--- src/rtl/ppi_pkg.sv ---
// Shared helpers for polyphase lane packing: phase-counter width and lane slice offsets.
package ppi_pkg;

  // Phase counter width: max(1, clog2(n)) so a 1- or 2-lane design still gets one bit.
  function automatic int unsigned phase_w(input int unsigned n);
    return (n < 2) ? 1 : $clog2(n);
  endfunction

  // LSB position of lane 'lane' in a packed frame of 'w'-bit lanes.
  function automatic int unsigned lane_lsb(input int unsigned lane, input int unsigned w);
    return lane * w;
  endfunction

endpackage

--- src/rtl/commutator_demux_dff.sv ---
// Enabled register for one output lane of the frame.
// Ports: i_clk, i_rst (async active-high), i_ena (load strobe), i_d (lane in), o_q (lane out).
module commutator_demux_dff #(
  parameter int unsigned gp_width = 8
) (
  input  logic                i_clk,
  input  logic                i_rst,
  input  logic                i_ena,
  input  logic [gp_width-1:0] i_d,
  output logic [gp_width-1:0] o_q
);

  always_ff @(posedge i_clk or posedge i_rst) begin
    if (i_rst) begin
      o_q <= '0;
    end else if (i_ena) begin
      o_q <= i_d;
    end
  end

endmodule

--- src/rtl/commutator_demux.sv ---
// Serial-to-parallel commutator: fans accepted samples out over gp_nr_phases lanes
// and presents a complete frame on o_data once the last lane is filled.
// Ports: i_clk, i_rst (async active-high), i_ena (global enable), i_valid (sample strobe),
//        i_sync (frame restart), i_data (sample), o_data (frame), o_valid (frame pulse),
//        o_phase (next lane to fill), o_sync_err (sticky partial-frame discard flag).
module commutator_demux
  import ppi_pkg::*;
#(
  parameter int unsigned gp_data_width = 8,
  parameter int unsigned gp_nr_phases  = 4
) (
  input  logic                                  i_clk,
  input  logic                                  i_rst,
  input  logic                                  i_ena,
  input  logic                                  i_valid,
  input  logic                                  i_sync,
  input  logic [gp_data_width-1:0]              i_data,
  output logic [gp_nr_phases*gp_data_width-1:0] o_data,
  output logic                                  o_valid,
  output logic [phase_w(gp_nr_phases)-1:0]      o_phase,
  output logic                                  o_sync_err
);

  localparam int unsigned W  = gp_data_width;
  localparam int unsigned PW = phase_w(gp_nr_phases);
  // The last lane bypasses staging and is taken straight from i_data.
  localparam int unsigned NS = gp_nr_phases - 1;

  logic [PW-1:0] phase_q;
  logic [W-1:0]  stage_q [NS];
  logic          accept_c;
  logic          last_c;
  logic          frame_done_c;

  assign accept_c     = i_ena & i_valid;
  assign last_c       = (phase_q == PW'(gp_nr_phases - 1));
  // A sync coinciding with the last sample restarts the frame instead of completing it.
  assign frame_done_c = accept_c & ~i_sync & last_c;
  assign o_phase      = phase_q;

  // Phase counter; wraps explicitly so unused codes of a non-power-of-two count are unreachable.
  always_ff @(posedge i_clk or posedge i_rst) begin
    if (i_rst) begin
      phase_q <= '0;
    end else if (i_ena) begin
      if (i_sync) begin
        phase_q <= accept_c ? PW'(1) : '0;
      end else if (accept_c) begin
        phase_q <= last_c ? '0 : phase_q + PW'(1);
      end
    end
  end

  // Staging lanes; sync clears them and a coincident sample lands in lane 0.
  always_ff @(posedge i_clk or posedge i_rst) begin
    if (i_rst) begin
      for (int p = 0; p < int'(NS); p++) begin
        stage_q[p] <= '0;
      end
    end else if (i_ena) begin
      for (int p = 0; p < int'(NS); p++) begin
        if (i_sync) begin
          stage_q[p] <= (accept_c && p == 0) ? i_data : '0;
        end else if (accept_c && phase_q == PW'(p)) begin
          stage_q[p] <= i_data;
        end
      end
    end
  end

  // Frame pulse is not gated by i_ena so it always drops after one cycle.
  always_ff @(posedge i_clk or posedge i_rst) begin
    if (i_rst) begin
      o_valid <= 1'b0;
    end else begin
      o_valid <= frame_done_c;
    end
  end

  // Sticky flag for a sync that throws away a partially filled frame.
  always_ff @(posedge i_clk or posedge i_rst) begin
    if (i_rst) begin
      o_sync_err <= 1'b0;
    end else if (i_ena && i_sync && phase_q != '0) begin
      o_sync_err <= 1'b1;
    end
  end

  // Output frame register, one enabled lane register each.
  for (genvar p = 0; p < gp_nr_phases; p++) begin : g_lane
    logic [W-1:0] d_c;
    if (p == gp_nr_phases - 1) begin : g_direct
      assign d_c = i_data;
    end else begin : g_staged
      assign d_c = stage_q[p];
    end
    commutator_demux_dff #(.gp_width(W)) u_dff (
      .i_clk (i_clk),
      .i_rst (i_rst),
      .i_ena (frame_done_c),
      .i_d   (d_c),
      .o_q   (o_data[lane_lsb(p, W) +: W])
    );
  end

endmodule

--- config.mk ---
export PLATFORM = ihp-sg13g2
export DESIGN_NAME = commutator_demux
export DESIGN_NICKNAME = d
export VERILOG_FILES = /design/src/rtl/ppi_pkg.sv /design/src/rtl/commutator_demux_dff.sv /design/src/rtl/commutator_demux.sv
export SDC_FILE = /design/constraint.sdc
export NUM_CORES = 1
export LEC_CHECK = 0
export ABC_AREA = 1
export BUFFER_PORTS_ARGS = -buffer_cell sg13g2_buf_1
export CORE_MARGIN = 30
export CORE_UTILIZATION = 55
export DETAILED_ROUTE_END_ITERATION = 6
export PLACE_DENSITY = 0.8
export SYNTH_ARGS = -nofsm -noshare
export SYNTH_HDL_FRONTEND = slang
export SYNTH_SLANG_ARGS = --single-unit
--- constraint.sdc ---
create_clock -name i_clk -period 1.9 [get_ports i_clk]
set_clock_uncertainty 0.15 [all_clocks]
set_input_delay 0.19 -clock i_clk [delete_from_list [all_inputs] [get_ports i_clk]]
set_output_delay 0.19 -clock i_clk [all_outputs]
set_load 0.005 [all_outputs]
==> results of run 1 <==
power breakdown:
part           switching, W  total, W  internal [W]
clock              0.000340  0.000978      0.000638
combinational      0.000153  0.000258      0.000105
sequential        0.0000582   0.00200       0.00194
total              0.000551   0.00323       0.00268
registers in the layout (all words and copies together), names as in the netlist:
| register | count |
|---|---|
| g_lane.u_dff.o_q | 32 |
| g_lane.d_c | 24 |
| o_phase | 2 |
| o_sync_err | 1 |
| o_valid | 1 |
area by class of cell:
| class | instances | area, um2 | share of cell area |
|---|---|---|---|
| clock inverter | 4 | 21.8 | 0.00371 |
| multi-input combinational | 206 | 1650 | 0.281 |
| sequential | 60 | 2940 | 0.501 |
| timing repair buffer | 91 | 773 | 0.132 |
| inverter | 16 | 87.1 | 0.0149 |
| clock buffer | 17 | 392 | 0.0669 |
through the flow:
stage | utilization | total power (W)
2_1_floorplan | - | 0.00214
3_3_place_gp | 0.622 | 0.00225
3_5_place_dp | 0.622 | 0.00226
4_1_cts | 0.692 | 0.00326
5_1_grt | 0.694 | 0.00336
6_report | 0.694 | 0.00323
cell usage after synthesis, drive strengths merged:
library cell	number
dfrbpq	60
nand3	57
nor2	11
o21ai	2
buf	14
inv	16
a21oi	8
nand2	128
layer usage:
metal	GRT usage	share of wire	routed length (um)
Metal2	0.132	0.50	4620
Metal3	0.0917	0.46	4240
Metal4	0.000381	0.032	290
Metal5	0	0	0
cells by family (layout without fill, tap and decap cells):
kind of cell / Yosys count / count (layout) / share of synthesized area
buf+inv: 30 / 128 / 0.0471
compound gates: 10 / 10 / 0.0188
simple gates: 196 / 196 / 0.324
flops: 60 / 60 / 0.610
what timing repair did:
action	CTS	global route
resized for setup	0	0
hold endpoints to repair	19	2
hold buffers	11	1
endpoints found under the setup margin	0	0
critical path: cells and delay by family:
kind / cells / cell delay [ns]
simple gates: 5 / 0.51
buf+inv: 4 / 0.77
final timing paths:
kind / startpoint / to / cells after the start
hold reg to reg: g_lane[2].u_dff.o_q[0] / g_lane[2].u_dff.o_q[0] / 2
max in group asynchronous: i_rst / g_lane[2].d_c[7] / 5
min in group asynchronous: i_rst / g_lane[0].d_c[6] / 3
hold / removal: i_sync / o_sync_err / 3
setup / recovery: i_ena / g_lane[0].u_dff.o_q[0] / 9
setup reg to reg: o_phase[1] / g_lane[0].u_dff.o_q[0] / 7
==> impl_metrics.csv, run 1 <==
group,metric,value,unit
critical_path,timing.reg2reg.setup_slack,0.61,ns
clock_network,ctsHtreeMaxLevel,4,
final_layout,mostFrequentLayoutCell,"sg13g2_nand2_1",
sta,final_min_period_over_clock_period,0.745,
power,vdd_ir_drop_max,3.46,mV
floorplanning,die-width,154,um
synthesis,per_instance_average_area_after_synthesis,16.3,um2
final_layout,finish.instance_area,5860,um2
run,max_capacitance_violation_total,0,
sta,timing_hold_violations_final,0,
sta,final.setup.tns,0,ns
clock_network,clk_transition_reported_paths,0.03,ns
routing,routed_via_density,5.67,
global_routing,first_global_vias,2307,
sta,worst_margin_pin_slew,0.218,ns
synthesis,synth-seq-cells,60,
critical_path,worst_setup_path_end_kind,"register",
sta,max_slew_margin,0.913,
global_routing,grt-ovfl-total,0,
placement,detailed_place_hpwl,7150,um
critical_path,critical_path_s_most_frequent_cell,"sg13g2_buf_1",
routing,number_of_drc_markers_in_iteration_0,83,
final_layout,final_cell_mix,"sg13g2_nand2_1 (121), sg13g2_buf_1 (77), sg13g2_dfrbpq_1 (60)",
synthesis,mappedNetlistArea,4820,um2
critical_path,crit_path_cell_trace,"dlygate4sd3_1 -> buf_1 -> nand2_2 -> nor2_2 -> nand2_2 -> buf_1 -> buf_1 -> nand2_1 -> nand2_1",
synthesis,synth_seq_area_share,0.610,
final_layout,flow.area_growth_from_synthesis,21.7,%
routing,routed-via-count,2233,
synthesis,ys_types,13,
placement,dp_cells,361,
global_routing,grt.total_usage,0.0550,
final_layout,final_net_count,405,
critical_path,crit_path_max_fanout,8,
routing,route.detailed.drc,0,
critical_path,worst-setup-path-type,"primary input to register",
synthesis,postSynthCellCount,296,
floorplanning,die-height,154,um
clock_network,post_cts_setup_buffers,0,
clock_network,cts.path.max_buffers,2,
synthesis,synth_largest_area_cell,"sg13g2_dfrbpq_1",
routing,antenna_left,0,
placement,placement.io_buffers,48,
final_layout,fillers,421,
floorplanning,initial_core_util,0.570,
sta,layout_setup_ws,0.485,ns
placement,globalplace.congestion,0.517,
clock_network,worst_skew_pair.late_latency,0.32,ns
power,p_per_area,551,nW/um2
global_routing,grt_pass1_wl,14400,um
critical_path,critical_path.startpoint_type,"primary input",
sta,finalSetupViolations,0,
sta,finalCriticalPeriod,1.41,ns
synthesis,netlist.area_leader.share,0.610,
critical_path,crit_path_dat,1.47,ns
critical_path,timing.critical_path.slowest_stage_cell,"sg13g2_dlygate4sd3_1",
sta,final.hold.worst_slack,0.114,ns
clock_network,total_clock_sinks,60,
sta,max_clock_freq,707,MHz
floorplanning,top_level_ports,49,
final_layout,antennaDiodeCount,0,
sta,drv_fanout,1,
worst_hold_path,hold_path.class,"primary input to register",
critical_path,slowest_delay,0.35,ns
final_layout,instances_no_fill,394,
placement,post-place-ws,0.535,ns
placement,detailed_place.area,5250,um2
synthesis,synth_top_cells_by_area,"sg13g2_dfrbpq_1 (61%), sg13g2_nand2_1 (18%), sg13g2_nand3_1 (11%)",
synthesis,synth_warnings,1,
clock_network,clock_tree_from_tritoncts,"built",
routing,wl_per_cell,23.2,um
sta,slew_violations,0,
sta,rsz0062_at_grt,"false",
critical_path,worstPathRequired,1.95,ns
floorplanning,floorplan.tapcells,0,
clock_network,numCtsBuffers,17,
status,violations,"max-fanout violations",
power,leakage_power,192,nW
floorplanning,fp.coreArea,8450,um2
routing,detail_route.first_pass.iterations,4,
routing,postRouteWirelength,9150,um
global_routing,number_of_antenna_violations_at_the_first_check_in_global_routing,0,
clock_network,clock_root_buffer,"sg13g2_buf_4",
floorplanning,design.die.area,23600,um2
floorplanning,num_rows,24,
synthesis,synth_fp_nets,309,
global_routing,grt_max_degree,17,
final_layout,post_route_cells_drive_above_1_share,0.0711,
status,run_status,"finished, violations left",
(Power assumes the default switching activity.)
==> run 2, diff against run 1 <==
--- a/config.mk
+++ b/config.mk
@@ -5,12 +5,12 @@
 export SDC_FILE = /design/constraint.sdc
 export NUM_CORES = 1
 export LEC_CHECK = 0
-export ABC_AREA = 1
+export ABC_AREA = 0
 export BUFFER_PORTS_ARGS = -buffer_cell sg13g2_buf_1
 export CORE_MARGIN = 30
-export CORE_UTILIZATION = 55
+export CORE_UTILIZATION = 49
 export DETAILED_ROUTE_END_ITERATION = 6
-export PLACE_DENSITY = 0.8
+export PLACE_DENSITY = 0.75
 export SYNTH_ARGS = -nofsm -noshare
 export SYNTH_HDL_FRONTEND = slang
 export SYNTH_SLANG_ARGS = --single-unit
==> constraint.sdc (replaced) <==
create_clock -name i_clk -period 1.2 [get_ports i_clk]
set_clock_uncertainty 0.15 [all_clocks]
set_input_delay 0.12 -clock i_clk [delete_from_list [all_inputs] [get_ports i_clk]]
set_output_delay 0.12 -clock i_clk [all_outputs]
set_load 0.005 [all_outputs]
==> run 2 against run 1 <==
Against the previous run: the flow still finishes with violations (max-fanout violations); final cell count decreased by 22%; combinational power increased by 150%; routed wire length decreased by 4.5%; core utilization decreased by 5.2 points; register-to-register slack got worse by 0.59 ns; setup slack got worse by 0.46 ns; design area decreased by 0.15%; via count decreased by 19%; power increased by 77%; global-route usage decreased by 0.39 points; critical path type is now register to register; largest cell class unchanged.
==> impl_metrics.csv, run 2 <==
group,metric,value,unit
status,run_status,"finished, violations left",
status,violations,"max-fanout violations",
clock_network,clock_root_buffer,"sg13g2_buf_4",
final_layout,fillers,432,
global_routing,number_of_antenna_violations_at_the_first_check_in_global_routing,0,
critical_path,critical_path.startpoint_type,"register",
critical_path,worst_setup_path_end_kind,"register",
floorplanning,fp.coreArea,9120,um2
synthesis,synth-seq-cells,60,
synthesis,synth_most_common_cell,"sg13g2_dfrbpq_1",
power,leakage_power,246,nW
placement,detailed_place_hpwl,6390,um
synthesis,fraction_of_synthesized_cell_area_in_xor_and_xnor_cells,0,
final_layout,finish.instance_area,5850,um2
sta,final.setup.tns,0,ns
clock_network,total_clock_sinks,60,
synthesis,synth.cells.most_frequent,"sg13g2_dfrbpq_1 (60), sg13g2_mux2_1 (35), sg13g2_a21o_1 (24)",
placement,globalplace.congestion,0.469,
power,power.share.switching,0.175,
final_layout,mostFrequentLayoutCell,"sg13g2_buf_1",
critical_path,worstPathRequired,1.26,ns
sta,finalCriticalPeriod,1.18,ns
floorplanning,design.die.area,24700,um2
final_layout,flow.area_growth_from_synthesis,26.6,%
synthesis,synth_top_flop_cell,"sg13g2_dfrbpq_1",
routing,number_of_drc_markers_in_iteration_0,112,
clock_network,cts.path.max_buffers,2,
sta,final_min_period_over_clock_period,0.980,
power,intPower,0.00471,W
critical_path,crit_path_dat,1.24,ns
power,p_per_area,975,nW/um2
power,power_frac_seq,0.589,
floorplanning,top_level_ports,49,
synthesis,dominant_combinational_cell_family_by_area_after_synthesis,"multiplexers",
clock_network,clk_transition_reported_paths,0.03,ns
critical_path,worst-setup-path-type,"register to register",
clock_network,numCtsBuffers,17,
sta,final.hold.worst_slack,0.0384,ns
floorplanning,floorplan.tapcells,0,
synthesis,netlist.area_leader.share,0.636,
floorplanning,initial_core_util,0.507,
synthesis,synthMuxAreaShare,0.137,
global_routing,grt.total_usage,0.0511,
synthesis,synth_fp_nets,211,
power,share_clk_of_total_power,0.299,
synthesis,synth_warnings,1,
final_layout,top_register,"g_lane.u_dff.o_q",
run,max_capacitance_violation_total,0,
power,p_switching,0.00100,W
routing,detail_route.first_pass.iterations,4,
final_layout,final_cell_mix,"sg13g2_buf_1 (74), sg13g2_dfrbpq_1 (58), sg13g2_mux2_1 (35)",
synthesis,synth_seq_area_share,0.636,
floorplanning,die-width,157,um
floorplanning,num_rows,25,
routing,antenna_left,0,
synthesis,compound_gate_portion_of_the_synthesized_area,0.105,
clock_network,clock_tree_from_tritoncts,"built",
synthesis,synthSimpleGateAreaFrac,0.0726,
routing,routed-via-count,1799,
worst_hold_path,hold_path.class,"primary input to register",
sta,worst_margin_pin_slew,0.229,ns
synthesis,mappedNetlistArea,4620,um2
placement,detailed_place.area,5110,um2
sta,max_clock_freq,850,MHz
synthesis,synth_largest_area_cell,"sg13g2_dfrbpq_1",
synthesis,synth_top_cells_by_area,"sg13g2_dfrbpq_1 (64%), sg13g2_mux2_1 (14%), sg13g2_a21o_1 (6.6%)",
sta,timing_hold_violations_final,0,
sta,drv_fanout,1,
routing,routed_via_density,5.86,
clock_network,ctsHtreeMaxLevel,4,
global_routing,grt_pass1_wl,13400,um
final_layout,post_route_cells_drive_above_1_share,0.127,
global_routing,grt_max_degree,17,
sta,slew_violations,0,
global_routing,grt-ovfl-total,0,
clock_network,worst_skew_pair.late_latency,0.33,ns
placement,placement.io_buffers,48,
routing,wl_per_cell,28.5,um
final_layout,final_net_count,307,
critical_path,crit_path_max_fanout,8,
sta,finalSetupViolations,0,
synthesis,per_instance_average_area_after_synthesis,23.4,um2
routing,postRouteWirelength,8740,um
final_layout,antennaDiodeCount,0,
sta,max_slew_margin,0.909,
power,pwr-share-comb,0.111,
power,vdd_ir_drop_max,21.9,mV
final_layout,largest_register_ff_count,32,
floorplanning,die-height,157,um
synthesis,postSynthCellCount,198,
synthesis,ys_types,19,
final_layout,post-route-util,0.642,
routing,route.detailed.drc,0,
global_routing,first_global_vias,1946,
[run 2: changes by cell type after synthesis, moves of 7 or more]
cell,before,now
sg13g2_a21o_1,0,24
sg13g2_a21oi_1,8,1
sg13g2_a221oi_1,0,8
sg13g2_buf_2,8,0
sg13g2_mux2_1,0,35
sg13g2_nand2_1,121,6
sg13g2_nand3_1,57,0
sg13g2_nand3b_1,0,9
[run 2: power by group through the flow]
| stage | Combinational [W] | Sequential, W | Clock [W] |
|---|---|---|---|
| final | 0.000635 | 0.00336 | 0.00171 |
| after CTS | 0.000656 | 0.00337 | 0.00173 |
| after floorplan | 0.000324 | 0.00337 | 0 |
| after global routing | 0.000719 | 0.00340 | 0.00183 |
| after detailed placement | 0.000623 | 0.00339 | 0 |
| after global placement | 0.000615 | 0.00338 | 0 |
[run 2: layer usage]
metal	GRT usage	vias up	wire length, um
Metal1	-	939	-
Metal2	0.132	806	4790
Metal3	0.0784	52	3650
Metal4	0	2	294
Metal5	0	-	9
[run 2: area by class of cell]
type                            instances  area (um2)  share of cell area
Sequential cell                        60        2940               0.503
Multi-Input combinational cell        110        1460               0.250
Timing Repair Buffer                   89         858               0.147
Clock buffer                           28         472              0.0806
Inverter                               16        96.2              0.0164
Clock inverter                          4        21.8             0.00372
[run 2: through the flow]
step                      instances  setup WS (ns)  total power, W
final                           307         0.0236         0.00571
after global routing            307        -0.0251         0.00595
after CTS                       305        0.00640         0.00575
after detailed placement        260       -0.00717         0.00402
after global placement          260         0.0351         0.00400
after floorplan                 198       -0.00945         0.00370
[run 2: kinds of logic after synthesis]
logic type / after synthesis
muxes: 35
buffers and inverters: 28
and+or+nand+nor: 36
AOI/OAI and AO/OA: 39
DFF: 60
[run 2: what timing repair did]
action,4_1_cts,5_1_grt
hold endpoints to repair,37,0
hold buffers,13,0
resized for setup,0,5
setup endpoints to repair,0,24
setup buffers,0,3
[run 2: worst paths after layout]
path                             from                     end  slack [ns]  depth (start not counted)
max in group asynchronous       i_rst  g_lane[0].u_dff.o_q[3]        0.28                          5
min in group asynchronous       i_rst  g_lane[1].u_dff.o_q[5]        0.28                          3
hold reg to reg            o_sync_err              o_sync_err        0.13                          2
hold / removal                i_valid              o_phase[0]        0.04                          5
setup / recovery           o_phase[1]  g_lane[2].u_dff.o_q[2]        0.02                          6
setup reg to reg           o_phase[1]  g_lane[2].u_dff.o_q[2]        0.02                          6
[run 2: worst max-delay path: stages, from the launching register on]
cell and delay, ns:
sg13g2_dfrbpq_2 0.24, sg13g2_inv_2 0.05, sg13g2_nor4_2 0.14, sg13g2_buf_2 0.13, sg13g2_buf_8 0.10, sg13g2_buf_1 0.09
sg13g2_mux2_1 0.17
==> run 3, diff against run 2 <==
--- a/config.mk
+++ b/config.mk
@@ -11,6 +11,8 @@
 export CORE_UTILIZATION = 49
 export DETAILED_ROUTE_END_ITERATION = 6
 export PLACE_DENSITY = 0.75
+export REMOVE_ABC_BUFFERS = 1
+export SETUP_SLACK_MARGIN = 0.3
 export SYNTH_ARGS = -nofsm -noshare
 export SYNTH_HDL_FRONTEND = slang
 export SYNTH_SLANG_ARGS = --single-unit
==> run 3 against run 2 <==
Against the previous run: the run still ends with max-fanout violations unresolved; fmax down 0.18%; sequential power is 2% higher; power increased by 5.9%; flip-flop and latch count stayed put.
==> impl_metrics.csv, run 3 (synthesized netlist as in run 2, its figures left out) <==
group,metric,value,unit
routing,detail_route.first_pass.iterations,4,
clock_network,clk_transition_reported_paths,0.03,ns
routing,number_of_drc_markers_in_iteration_0,129,
sta,finalSetupViolations,0,
final_layout,antennaDiodeCount,0,
final_layout,final_net_count,344,
sta,max_clock_freq,849,MHz
status,violations,"max-fanout violations",
power,leakage_power,225,nW
critical_path,critical_path.startpoint_type,"register",
sta,finalCriticalPeriod,1.18,ns
routing,route.detailed.drc,0,
placement,placement.io_buffers,48,
routing,antenna_left,0,
power,total_power,0.00605,W
critical_path,crit_path_dat,1.24,ns
routing,routed_via_density,5.81,
clock_network,ctsHtreeMaxLevel,4,
global_routing,grt_max_degree,17,
sta,max_slew_margin,0.913,
power,p_per_area,919,nW/um2
floorplanning,die-height,157,um
placement,detailed_place_hpwl,6310,um
routing,routed-via-count,1936,
sta,timing_hold_violations_final,0,
sta,worst_margin_pin_slew,0.217,ns
placement,globalplace.congestion,0.503,
critical_path,worst_setup_path_end_kind,"register",
final_layout,final_cell_mix,"sg13g2_buf_1 (53), sg13g2_buf_8 (41), sg13g2_dfrbpq_1 (38)",
power,vdd_ir_drop_max,9.84,mV
sta,drv_fanout,1,
critical_path,worst-setup-path-type,"register to register",
clock_network,numCtsBuffers,17,
sta,final_min_period_over_clock_period,0.982,
clock_network,total_clock_sinks,60,
clock_network,clock_root_buffer,"sg13g2_buf_4",
floorplanning,initial_core_util,0.507,
global_routing,grt_pass1_wl,13300,um
floorplanning,top_level_ports,49,
clock_network,cts.path.max_buffers,2,
final_layout,top_register,"g_lane.u_dff.o_q",
global_routing,number_of_antenna_violations_at_the_first_check_in_global_routing,0,
status,run_status,"finished, violations left",
floorplanning,floorplan.tapcells,0,
sta,final.hold.worst_slack,0.000127,ns
routing,postRouteWirelength,9310,um
critical_path,worstPathRequired,1.26,ns
final_layout,post_route_cells_drive_above_1_share,0.327,
floorplanning,die-width,157,um
floorplanning,design.die.area,24700,um2
run,max_capacitance_violation_total,0,
global_routing,first_global_vias,1981,
critical_path,crit_path_max_fanout,6,
floorplanning,fp.coreArea,9120,um2
final_layout,flow.area_growth_from_synthesis,42.3,%
clock_network,clock_tree_from_tritoncts,"built",
final_layout,mostFrequentLayoutCell,"sg13g2_buf_1",
sta,rsz0062_at_grt,"true",
floorplanning,num_rows,25,
global_routing,grt-ovfl-total,0,
worst_hold_path,hold_path.class,"primary input to register",
final_layout,post-route-util,0.722,
routing,wl_per_cell,27.9,um
clock_network,worst_skew_pair.late_latency,0.33,ns
final_layout,fillers,376,
clock_network,cts_hold_buffers,11,
sta,slew_violations,0,
global_routing,grt.total_usage,0.0505,
final_layout,largest_register_ff_count,32,
## run 3: power by group
part,total [W],switching (W),internal (W)
clock network,0.00156,0.000551,0.00101
registers,0.00342,0.000151,0.00327
logic,0.00106,0.000349,0.000709
## run 3: worst paths after layout
check	endpoint	slack, ns	cells past startpoint	start
max	g_lane[1].u_dff.o_q[7]	0.02	5	o_phase[0]
min	o_valid	0.0001	4	i_sync
max reg2reg	g_lane[1].u_dff.o_q[7]	0.02	5	o_phase[0]
min reg2reg	o_sync_err	0.14	2	o_sync_err
max in group asynchronous	g_lane[2].u_dff.o_q[3]	0.63	4	i_rst
min in group asynchronous	g_lane[2].u_dff.o_q[1]	0.01	2	i_rst
## run 3: layout make-up
| type | instances | area (um2) | area share |
|---|---|---|---|
| Inverter | 16 | 92.5 | 0.0141 |
| Clock buffer | 17 | 392 | 0.0596 |
| Multi-Input combinational cell | 110 | 1470 | 0.224 |
| Timing Repair Buffer | 126 | 1620 | 0.246 |
| Sequential cell | 60 | 2980 | 0.453 |
| Clock inverter | 4 | 21.8 | 0.00331 |
## run 3: through the flow
stage	std cells	setup slack (ns)	area [um2]	TNS, ns
after detailed placement	271	-0.0123	5190	-0.0169
after floorplan	186	-0.773	4490	-45.28
final	333	0.0215	6580	0
after global placement	271	0.0435	5190	0
after CTS	307	0.0668	6030	0
after global routing	333	-0.0132	6580	-0.0190
## run 3: critical path, stage by stage, from the launching register on
cell and delay [ns]:
sg13g2_dfrbpq_2 0.19, sg13g2_nand2_2 0.07, sg13g2_nor4_2 0.23, sg13g2_buf_8 0.16, sg13g2_buf_8 0.08, sg13g2_mux2_1 0.16
## run 3: per-layer routing
layer | track usage | routed length [um]
Metal4 | 0 | 292
Metal3 | 0.0784 | 3820
Metal5 | 0 | 0
Metal2 | 0.129 | 5190
## run 3: what timing repair did
item                       4_1_cts  5_1_grt
hold endpoints to repair        35        1
setup endpoints to repair       61       95
setup buffers                    4       26
gates resized for setup         26       77
pin swaps                        4        8
